## src/rtl/pipe_skid_latch_pkg.sv

```systemverilog
// Shared types for the elastic pipeline latch: occupancy state of the main/skid register pair.
package pipe_skid_latch_pkg;

  typedef enum logic [1:0] {
    EMPTY = 2'd0,
    BUSY  = 2'd1,
    FULL  = 2'd2
  } skid_state_t;

endpackage

```

## src/rtl/pipe_skid_latch_sat_counter.sv

```systemverilog
// Saturating up-counter: increments on inc, sticks at all-ones, cleared only by nRST.
module sat_counter #(
  parameter int W = 32
) (
  input  logic         CLK,
  input  logic         nRST,
  input  logic         inc,
  output logic [W-1:0] value
);

  always_ff @(posedge CLK or negedge nRST) begin
    if (!nRST) begin
      value <= '0;
    end else if (inc && (value != {W{1'b1}})) begin
      value <= value + 1'b1;
    end
  end

endmodule

```

## src/rtl/pipe_skid_latch.sv

```systemverilog
// Elastic pipeline register with one-entry skid buffer and registered in_ready.
// Optional stall statistics (stall_cnt port) when PIPE_SKID_LATCH_STATS_EN is defined.
module pipe_skid_latch
  import pipe_skid_latch_pkg::*;
#(
  parameter int WIDTH      = 32,
  parameter bit CLEAR_DATA = 1'b1
) (
  input  logic             CLK,
  input  logic             nRST,
  input  logic             flush,
  input  logic             in_valid,
  output logic             in_ready,
  input  logic [WIDTH-1:0] in_data,
  output logic             out_valid,
  input  logic             out_ready,
  output logic [WIDTH-1:0] out_data
`ifdef PIPE_SKID_LATCH_STATS_EN
  ,
  output logic [31:0]      stall_cnt
`endif
);

  skid_state_t      state_q, state_d;
  logic [WIDTH-1:0] main_q, main_d;
  logic [WIDTH-1:0] skid_q, skid_d;
  logic             in_ready_q;
  logic             in_fire, out_fire;

  assign in_ready  = in_ready_q;
  assign out_valid = (state_q != EMPTY);
  assign out_data  = main_q;
  assign in_fire   = in_valid & in_ready_q;
  assign out_fire  = out_valid & out_ready;

  always_comb begin
    // NOTE: every comb output gets a default first so no path can infer a latch.
    state_d = state_q;
    main_d  = main_q;
    skid_d  = skid_q;

    unique case (state_q)
      EMPTY: begin
        if (in_fire) begin
          main_d  = in_data;
          state_d = BUSY;
        end
      end
      BUSY: begin
        if (in_fire && out_fire) begin
          main_d = in_data;
        end else if (in_fire) begin
          skid_d  = in_data;
          state_d = FULL;
        end else if (out_fire) begin
          state_d = EMPTY;
          if (CLEAR_DATA) main_d = '0;
        end
      end
      FULL: begin
        // in_ready is low here, so only the drain path exists.
        if (out_fire) begin
          main_d  = skid_q;
          state_d = BUSY;
          if (CLEAR_DATA) skid_d = '0;
        end
      end
      default: state_d = EMPTY;
    endcase

    // Flush overrides everything, including a same-cycle in_fire.
    if (flush) begin
      state_d = EMPTY;
      if (CLEAR_DATA) begin
        main_d = '0;
        skid_d = '0;
      end else begin
        main_d = main_q;
        skid_d = skid_q;
      end
    end
  end

  // NOTE: payload registers are reset too, because out_data must read zero straight out of reset.
  always_ff @(posedge CLK or negedge nRST) begin
    if (!nRST) begin
      state_q    <= EMPTY;
      main_q     <= '0;
      skid_q     <= '0;
      in_ready_q <= 1'b1;
    end else begin
      // NOTE: non-blocking so every register samples the pre-edge values of its peers.
      state_q    <= state_d;
      main_q     <= main_d;
      skid_q     <= skid_d;
      in_ready_q <= (state_d != FULL);
    end
  end

`ifdef PIPE_SKID_LATCH_STATS_EN
  sat_counter #(.W(32)) u_stall_cnt (
    .CLK   (CLK),
    .nRST  (nRST),
    .inc   (out_valid & ~out_ready),
    .value (stall_cnt)
  );
`endif

endmodule

```

## config.mk

```make
export PLATFORM = asap7
export DESIGN_NAME = pipe_skid_latch
export DESIGN_NICKNAME = d
export VERILOG_FILES = /design/src/rtl/pipe_skid_latch_pkg.sv /design/src/rtl/pipe_skid_latch_sat_counter.sv /design/src/rtl/pipe_skid_latch.sv
export SDC_FILE = /design/constraint.sdc
export NUM_CORES = 1
export LEC_CHECK = 0
export ABC_AREA = 1
export BUFFER_PORTS_ARGS = -buffer_cell BUFx2_ASAP7_75t_R
export CORE_UTILIZATION = 25
export CORNER = BC
export CTS_BUF_LIST = BUFx4_ASAP7_75t_R
export DETAILED_ROUTE_END_ITERATION = 10
export GPL_ROUTABILITY_DRIVEN = 0
export HOLD_SLACK_MARGIN = 6.0
export PLACE_DENSITY = 0.52
export SLEW_MARGIN = 20
export SYNTH_ARGS = -nofsm -noshare
export SYNTH_HDL_FRONTEND = slang
export SYNTH_SLANG_ARGS = --single-unit
```

## constraint.sdc

```tcl
# times in ps, capacitances in fF
create_clock -name CLK -period 184 [get_ports CLK]
set_input_delay 9.2 -clock CLK [delete_from_list [all_inputs] [get_ports CLK]]
set_output_delay 9.2 -clock CLK [all_outputs]
set_load 0.5 [all_outputs]
```

After elaboration in Yosys (flattened, before gate mapping)

Index checks and enable logic that the tools add are counted.

Flip-flop bits (word level): 67
Input port bits: 37
Output and inout bits: 34
Word-level logic and storage cells: 39

Equal/unequal tests: 9
Muxes and demuxes: 17
Bitwise logic cells: 2
Reductions and logical operators: 7

Operators with widths:

| cell                                                             | number |
|---|---|
| 32-bit 2-to-1 mux                                                | 8 |
| 32-bit case mux with 3 select lines                              | 1 |
| 32-bit case mux with 2 select lines                              | 1 |
| 2-bit 2-to-1 mux                                                 | 6 |
| 3-bit != test (second input constant)                            | 4 |
| 4-bit != test (second input constant)                            | 2 |
| 2-bit case mux with 3 select lines                               | 1 |
| 5-bit AND reduction                                              | 1 |
| 4-bit AND reduction                                              | 1 |
| 4-bit nonzero test                                               | 1 |
| 3-bit nonzero test                                               | 1 |
| 1-bit bitwise AND                                                | 2 |
| 2-bit by 1-bit == test with 1-bit output (second input constant) | 1 |
| 2-bit == test (second input constant)                            | 1 |
| 2-bit logical NOT                                                | 1 |
| 2-bit != test (second input constant)                            | 1 |
| 2-bit nonzero test                                               | 1 |
| 1-bit logical AND                                                | 1 |

Depth between registers and ports, before layout

Gate-level depths: netlist of the first run.

Depth in word-level cells: 8
Depth in mapped cells: 9
Gate-level depth less buffers: 7

Least setup slack after synthesis of the first run

Ideal clock, no wire load.

Path type: register -> register
From: register state_q[0]
To: register skid_q[0]
Setup time: 15.0 ps
Data arrival time: 173.3 ps
Slack: -4.3 ps
Cell stages (with the launch flop): 7
Path buffers: 1
Cells stage by stage: DFFASRHQNx1 > INVx1 > OAI21x1 > AOI21x1 > BUFx2 > NOR3x1 > NOR2x1

Cells in the longest elaborated chain, start to end: 5
Elaborated cells between the ends (all ways): 12
Those cells by class: eq/ne (5); mux (2); bitwise (1); reduce/logical (4)

Ends and longest elaborated chain:

| item                                 | RTL line              | source |
|---|---|---|
| start, declared                      | pipe_skid_latch.sv:24 | `skid_state_t state_q, state_d;` |
| start signal, assigned               | pipe_skid_latch.sv:93 | `state_q <= state_d;` |
| 2-bit nonzero test                   | pipe_skid_latch.sv:31 | `assign out_valid = (state_q != EMPTY);` |
| 1-bit bitwise AND                    | pipe_skid_latch.sv:34 | `assign out_fire = out_valid & out_ready;` |
| 1-bit logical AND                    | pipe_skid_latch.sv:50 | `if (in_fire && out_fire) begin` |
| 3-bit != test (no source line)       | n/a                   |  |
| 4-bit AND reduction (no source line) | n/a                   |  |
| end signal, assigned                 | pipe_skid_latch.sv:95 | `skid_q <= skid_d;` |
| end, declared                        | pipe_skid_latch.sv:26 | `logic [WIDTH-1:0] skid_q, skid_d;` |

Parallel ways exist; a longest one is shown, timed or not.
A chain may end at the register's enable or synchronous reset.

Final worst setup path of the first run

From: register state_q[1]
To: register skid_q[9]

Same word-level chain as after synthesis.

==> results of run 1 <==
kinds of logic (layout without fill, tap and decap cells):
kind of cell | after synthesis | after routing | share of synthesized area
other cells | 1 | 67 | 0.000696
buf+inv | 137 | 296 | 0.116
flops | 67 | 67 | 0.404
simple gates | 176 | 176 | 0.284
compound gates | 105 | 105 | 0.195
placed cells by master, fill, tap and decap left out, types with 3 or more instances in the layout:
master       netlist  routed
AOI21x1           68      68
DFFASRHQNx1       67      67
BUFx4              0      12
NOR2x2             0       4
INVx1            104     101
TIEHIx1            1      67
NOR2x1           103      99
INVx2              3       8
NOR3x2             0       5
BUFx2             18     129
BUFx3              7      17
OAI21x1           36      36
NOR3x1            32      27
NAND2x2            1      13
BUFx12f            0       3
NAND2x1           37      25
BUFx6f             3      21
critical path, delay by kind of cell, from the launching register on:
family	cells	cell delay [ps]
compound gates	2	33
flops	1	44
simple gates	2	22
buf+inv	4	65
per-layer routing:
layer	global-route usage	vias to the layer above	wire (um)
M6	0	0	0
M7	0	-	0
M2	0.130	2466	610
M5	0.0161	0	40
M1	-	1832	-
M4	0.0187	54	96
M3	0.0968	198	645
what timing repair did:
action	4_1_cts	5_1_grt
gates cloned	0	9
gates resized for setup	6	54
setup buffers	1	5
endpoints found under the hold margin	96	1
pin swaps	2	45
endpoints found under the setup margin	13	59
hold buffers	58	1
cell type report:
class,instances,area (um^2)
Timing Repair Buffer,174,15.8
Tap cell,116,3.38
Multi-Input combinational cell,281,31.7
Sequential cell,67,25.4
Clock inverter,3,0.190
Inverter,107,4.77
Fill cell,1299,162
Clock buffer,12,1.22
Tie cell,67,2.93
sequential cells by signal, indices dropped and copies added (netlist names):
register and flops:
out_data 32, skid_q 32, state_q 2, in_ready 1
report_power, final:
| group | total (mW) | internal, mW | switching, mW |
|---|---|---|---|
| Clock | 0.356 | 0.161 | 0.195 |
| Combinational | 0.533 | 0.226 | 0.307 |
| Sequential | 0.558 | 0.515 | 0.0423 |
how the worst max path moves through the flow:
stage	startpoint	to	slack (ps)	cells past startpoint
final	state_q[1]	skid_q[9]	0.4	8
after global routing	state_q[0]	out_data[27]	-7	7
after CTS	state_q[1]	out_data[31]	-2	8
after detailed placement	state_q[1]	out_data[2]	-1	8
after global placement	state_q[1]	out_data[5]	-1	8
after floorplan	state_q[0]	skid_q[0]	-4	6
==> flow_summary.ini, run 1 <==
[status]
outcome = complete, no violations

[yosys]
ys_types = 18
syn_area_per_cell_um2 = 0.129
synth_top_area_frac = 0.404
synth_area_leaders = DFFASRHQNx1 40%, NOR2x1 14%, AOI21x1 13%, NOR3x1 8.2%, INVx1 7.2%
yosys_warnings = 1
yosysSeqAreaShare = 0.404
async_flop_share = 1.00
yosys-top-cells-count = 104 x INVx1, 103 x NOR2x1, 68 x AOI21x1
yosysMostFrequentCell = INVx1
ys_ff_latch = 67
synth-main-ff-cell = DFFASRHQNx1
yosysTopAreaCell = DFFASRHQNx1
synth_area_um2 = 62.9
syn_inst = 486

[critical_path]
startpoint_type = register
worst-path-max-fanout = 8
cp_slowest_stage_delay_ps = 44
required_ps = 217
critical_path_class = register to register
cp_slowest_cell = DFFASRHQNx1
crit_chain = BUFx3 -> BUFx6f -> OAI21x1 -> AOI21x1 -> BUFx6f -> BUFx12f -> NOR3x2 -> NOR2x1
r2r_cells = 8
cp.arrival_ps = 217
r2r_end = skid_q[9]
worstReg2RegStart = state_q[1]
r2r_setup_slack_ps = 0.4
path_common_cell = BUFx6f
end_kind = register

[layout]
final_cells = 827
final_area_um2 = 85.4
area_growth_pct = 35.9
nets = 744
drive_gt1_frac = 0.308
post-route-util = 0.345
num_antenna_cells = 0

[timing]
rsz0062_at_grt = yes
hold-worst-slack_ps = 7.13
fin_crit_sh = 0.998
skew_ps = 3.40
timing.final.ws_setup_ps = 0.359
hold_viol = 0
tightest_slew_ps = 62.0
drv_slew = 0
maxSlewHeadroom = 0.806
fin_crit_ps = 184
setup_violations = 0
fmax_mhz = 5450
tns_ps = 0

[drt]
drcViolationCount = 0
final_antenna_net_count = 0
routed_wl_um = 1390
vias = 4550
initialDrtViolationCount = 51
firstDrtPassIters = 5
viasPerCell = 5.50
wl_per_cell_um = 1.68

[placed_design]
dp.cells = 738
placed_area_um2 = 75.3
hpwl_um = 960
portBuffers = 70
pre_cts_slack_ps = -0.981

[hold_path]
hold_end = state_q[0]
min-delay-start = flush
hold_depth = 5
hold_class = input pin to register

[pwr]
peakVddDrop_mv = 4.37
p_per_area_nw_per_um2 = 16900
total_power_mw = 1.45
p_leak_nw = 42.4

[floorplanning]
die_h_um = 17.9
pin_count = 71
initial_utilization = 0.254
die_area_um2 = 319
rows = 58
placeableCoreArea_um2 = 248
fp.dieW_um = 17.9

[cts]
clockBufferDepth = 2
insertion_delay_ps = 47
cts_tree = built
cts_max_level = 3
cts_inserted_buffers = 9
cts_root_buffer = BUFx4
cts.clk_slew.worst_paths_ps = 16
cts.sinks = 67

[grt]
track_usage = 0.0530
grt_max_degree = 47
first_global_vias = 4330
grt-ovfl-total = 0
grt_pass1_wl_um = 2160

[job]
max-cap-violations = 0
Note: power is estimated with default switching activity, not from simulation.
==> run 2: changes to the inputs <==
--- a/config.mk
+++ b/config.mk
@@ -9,10 +9,11 @@
 export BUFFER_PORTS_ARGS = -buffer_cell BUFx2_ASAP7_75t_R
 export CORE_UTILIZATION = 25
 export CORNER = BC
-export CTS_BUF_LIST = BUFx4_ASAP7_75t_R
+export CTS_BUF_LIST = BUFx2_ASAP7_75t_R BUFx4_ASAP7_75t_R BUFx8_ASAP7_75t_R
 export DETAILED_ROUTE_END_ITERATION = 10
 export GPL_ROUTABILITY_DRIVEN = 0
 export HOLD_SLACK_MARGIN = 6.0
+export MAX_ROUTING_LAYER = M5
 export PLACE_DENSITY = 0.52
 export SLEW_MARGIN = 20
 export SYNTH_ARGS = -nofsm -noshare
==> run 2 against run 1 <==
Effect of this change:
- critical path depth is the same
- utilization rose by 0.92 points
- largest cell class unchanged
- global-route usage up 1.7 points
- total power grew 3.3%
- non-clock buffer count up 16
- hold slack better by 0.20 ps
- via count up 1.8%
- setup slack gained 1.7 ps
==> flow_summary.ini, run 2 (synthesis results as in run 1) <==
[layout]
area_growth_pct = 39.5
drive_gt1_frac = 0.339
num_antenna_cells = 0
final_area_um2 = 87.7
layout_common_cells = 142 x BUFx2, 100 x INVx1, 98 x NOR2x1, 68 x AOI21x1
nets = 760
final_common_cell = BUFx2

[pwr]
total_power_mw = 1.50
p_per_area_nw_per_um2 = 17100
p_clk_frac = 0.255
p_int_mw = 0.914
power_frac_seq = 0.372
peakVddDrop_mv = 4.64
p_leak_nw = 44.3
power_frac_comb = 0.373
power.switching_mw = 0.581
switching_share = 0.388

[drt]
routed_wl_um = 1420
wl_per_cell_um = 1.68
final_antenna_net_count = 0
viasPerCell = 5.49
vias = 4634
initialDrtViolationCount = 67
drcViolationCount = 0
firstDrtPassIters = 3

[placed_design]
placed_area_um2 = 75.4
hpwl_um = 963
portBuffers = 70

[floorplanning]
initial_utilization = 0.254
die_area_um2 = 319
rows = 58
fp.dieW_um = 17.9
pin_count = 71
die_h_um = 17.9
placeableCoreArea_um2 = 248

[hold_path]
hold_depth = 6
hold_class = input pin to register

[critical_path]
crit_buf_inv = 4
cp.depth = 8
cp_slowest_cell = DFFASRHQNx1
path_common_cell = BUFx6f
required_ps = 218
crit_chain = BUFx3 -> BUFx6f -> OAI21x1 -> AOI21x1 -> BUFx6f -> BUFx4f -> NOR3x1 -> NOR2x1
critical_path_class = register to register
r2r_cells = 8
cp_top_family = buffers and inverters
end_kind = register
cp_slowest_stage_delay_ps = 44
cp.arrival_ps = 216
startpoint_type = register
worst-path-max-fanout = 5

[timing]
hold_viol = 0
tns_ps = 0
maxSlewHeadroom = 0.713
fin_crit_ps = 182
rsz0062_at_grt = yes
drv_slew = 0
fin_crit_sh = 0.989
fmax_mhz = 5500
setup_violations = 0
tightest_slew_ps = 91.8
hold-worst-slack_ps = 7.33
skew_ps = 3.36

[cts]
cts_inserted_buffers = 9
cts_tree = built
cts.sinks = 67
cts_max_level = 3
cts.clk_slew.worst_paths_ps = 18
cts_root_buffer = BUFx4
insertion_delay_ps = 48
clockBufferDepth = 2

[grt]
track_usage = 0.0702
grt_max_degree = 25
first_global_vias = 4340
grt-ovfl-total = 0
grt_pass1_wl_um = 2190

[job]
max-cap-violations = 0

[status]
outcome = complete, no violations
run 2: changes by cell type in the layout (fill, tap and decap cells not counted), moves of 2 or more:
cell / delta
BUFx2: +13
NAND2x1: -10
NAND2x2: +10
BUFx4: -3
BUFx6f: +2
INVx4: +2
run 2: final timing paths:
kind                              start            to  slack, ps
max in group asynchronous          nRST      in_ready        111
max reg2reg                  state_q[1]     skid_q[2]          2
max                          state_q[1]     skid_q[2]          2
min                         in_data[30]  out_data[30]          7
min in group asynchronous          nRST  out_data[17]         10
min reg2reg                out_data[24]  out_data[24]         47
run 2: worst reg2reg max path, delay by kind of cell (launching register included):
kind | cells | stage delay (ps)
flops | 1 | 44
compound gates | 2 | 33
buf+inv | 4 | 69
simple gates | 2 | 22
run 2: repair_timing:
action	CTS	global route
gates resized for setup	7	67
gates cloned	1	11
hold buffers	71	1
pin swaps	1	37
setup buffers	1	5
endpoints found under the hold margin	91	2
endpoints found under the setup margin	13	63
run 2: area by class of cell:
type                            count  area (um^2)
Clock buffer                       10         1.09
Clock inverter                      6        0.481
Fill cell                        1298          160
Inverter                          107         4.78
Multi-Input combinational cell    281         32.2
Sequential cell                    67         25.4
Tap cell                          116         3.38
Tie cell                           67         2.93
Timing Repair Buffer              190         17.4
run 2: power by group through the flow:
stage | clock (mW) | sequential, mW | combinational (mW)
2_1_floorplan | 0 | 0.565 | 0.344
3_3_place_gp | 0 | 0.568 | 0.456
3_5_place_dp | 0 | 0.568 | 0.457
4_1_cts | 0.390 | 0.557 | 0.505
5_1_grt | 0.406 | 0.560 | 0.591
6_report | 0.381 | 0.556 | 0.558
run 2: per-layer routing:
layer / up-vias / GRT usage / wire length (um)
M7: - / - / 0
M4: 48 / 0.0166 / 87
M2: 2526 / 0.132 / 614
M6: 0 / - / 0
M5: 0 / 0.0152 / 40
M3: 194 / 0.101 / 675
M1: 1866 / - / -
run 2: metrics by stage:
stage / setup slack (ps) / cells / utilization
floorplan: -4.32 / 552 / -
global placement: -1.03 / 739 / 0.304
detailed placement: 0.323 / 739 / 0.304
CTS: 0.893 / 828 / 0.335
global route: -5.41 / 844 / 0.354
finish: 2.08 / 844 / 0.354
==> run 3: changes to the inputs <==
--- a/config.mk
+++ b/config.mk
@@ -15,6 +15,7 @@
 export HOLD_SLACK_MARGIN = 6.0
 export MAX_ROUTING_LAYER = M5
 export PLACE_DENSITY = 0.52
+export REMOVE_ABC_BUFFERS = 1
 export SLEW_MARGIN = 20
 export SYNTH_ARGS = -nofsm -noshare
 export SYNTH_HDL_FRONTEND = slang
==> run 3 against run 2 <==
Effect of this change:
- highest routed layer unchanged
- sequential power about the same
- maximum frequency increased by 1.6%
- critical path type unchanged
- critical endpoint is now out_data[25]
- clock power increased by 3%
- non-clock buffer count decreased by 14
- combinational power decreased by 12%
==> flow_summary.ini, run 3 (synthesis results as in run 1) <==
[cts]
cts.sinks = 67
clockBufferDepth = 2
cts_max_level = 3
cts_inserted_buffers = 9
cts.clk_slew.worst_paths_ps = 18
insertion_delay_ps = 47
cts_root_buffer = BUFx4
cts_tree = built

[layout]
final_cells = 830
layout_common_cells = 138 x BUFx2, 103 x NOR2x1, 102 x INVx1, 68 x AOI21x1
final_common_cell = BUFx2
drive_gt1_frac = 0.282
num_antenna_cells = 0
post-route-util = 0.334
area_growth_pct = 31.7
nets = 746

[critical_path]
required_ps = 218
r2r_setup_slack_ps = 5
r2r_cells = 8
end_kind = register
worstReg2RegStart = state_q[0]
cp.arrival_ps = 213
r2r_end = out_data[25]
critical_path_class = register to register
startpoint_type = register
worst-path-max-fanout = 11

[grt]
track_usage = 0.0687
grt-ovfl-total = 0
grt_pass1_wl_um = 2170
grt_max_degree = 33
first_global_vias = 4392

[timing]
setup_violations = 0
fmax_mhz = 5590
skew_ps = 2.79
rsz0062_at_grt = yes
fin_crit_sh = 0.973
hold_viol = 0
drv_slew = 0
fin_crit_ps = 179
tns_ps = 0
maxSlewHeadroom = 0.760
tightest_slew_ps = 76.9

[floorplanning]
die_h_um = 17.9
fp.dieW_um = 17.9
placeableCoreArea_um2 = 248
rows = 58
die_area_um2 = 319
initial_utilization = 0.254
pin_count = 71

[hold_path]
hold_depth = 6
min-delay-start = in_data[4]
hold_end = out_data[4]
hold_class = input pin to register

[drt]
drcViolationCount = 0
routed_wl_um = 1330
wl_per_cell_um = 1.60
final_antenna_net_count = 0
initialDrtViolationCount = 80
vias = 4456
viasPerCell = 5.37
firstDrtPassIters = 2

[pwr]
peakVddDrop_mv = 4.28
p_leak_nw = 38.5
p_per_area_nw_per_um2 = 17500

[status]
outcome = complete, no violations

[placed_design]
dp.cells = 743
hpwl_um = 958
portBuffers = 70

[job]
max-cap-violations = 0
-- run 3: cell count changes in the layout (fill, tap and decap cells not counted), moves of 3 or more --
cell / delta
BUFx6f: -5
BUFx2: -4
NAND2x1: +21
NOR3x2: -4
BUFx12f: -3
NAND2x2: -21
BUFx3: +3
NOR2x1: +5
NOR2x2: -5
NOR3x1: +4
-- run 3: layout make-up --
type | instances | area (um^2)
fill | 1247 | 165
multi-input combinational | 281 | 30.2
sequential | 67 | 25.4
timing repair buffer | 176 | 14.5
inverter | 107 | 4.75
tap | 116 | 3.38
tie | 67 | 2.93
clock buffer | 12 | 1.34
clock inverter | 4 | 0.292
-- run 3: repair_timing --
action | CTS | global route
setup endpoints to repair | 0 | 40
endpoints found under the hold margin | 88 | 2
resized for setup | 0 | 5
hold buffers | 65 | 2
setup buffers | 0 | 4
-- run 3: metal layers --
| layer | up-vias | part of all wire | routed length [um] | track usage |
|---|---|---|---|---|
| M7 | - | 0 | 0 | - |
| M6 | 0 | 0 | 0 | - |
| M5 | 0 | 0.033 | 44 | 0.0161 |
| M4 | 52 | 0.058 | 77 | 0.0184 |
| M3 | 152 | 0.47 | 621 | 0.102 |
| M2 | 2410 | 0.44 | 586 | 0.123 |
| M1 | 1842 | - | - | - |
-- run 3: worst max-delay path, cell delays in order (launching register included) --
cell	delay, ps
DFFASRHQNx1	51
BUFx3	21
NAND2x2	11
AOI21x1	11
AOI21x1	15
BUFx6f	18
BUFx6f	18
NAND2x1	10
OAI21x1	6
-- run 3: worst max-delay path by stage --
stage / startpoint / end / slack (ps)
floorplan: state_q[0] / skid_q[0] / -206
global placement: state_q[1] / skid_q[9] / 7
detailed placement: state_q[1] / skid_q[10] / 6
CTS: state_q[1] / skid_q[9] / 3
global route: state_q[0] / out_data[5] / -1
finish: state_q[0] / out_data[25] / 5
-- run 3: report_power, final --
part | switching, mW | internal [mW]
registers | 0.0431 | 0.515
clock network | 0.211 | 0.183
logic | 0.288 | 0.205
total | 0.542 | 0.903
-- run 3: per-stage QoR --
step                hold slack, ps  cell area [um^2]  power (mW)  worst slack (ps)
floorplan                    -16.6              63.2       0.911              -206
global placement              25.6              75.8        1.03              7.08
detailed placement            24.4              75.8        1.03              5.96
CTS                           6.13              82.1        1.46              2.94
global route                  6.72              82.8        1.51             -1.29
finish                        7.67              82.8        1.44              4.99
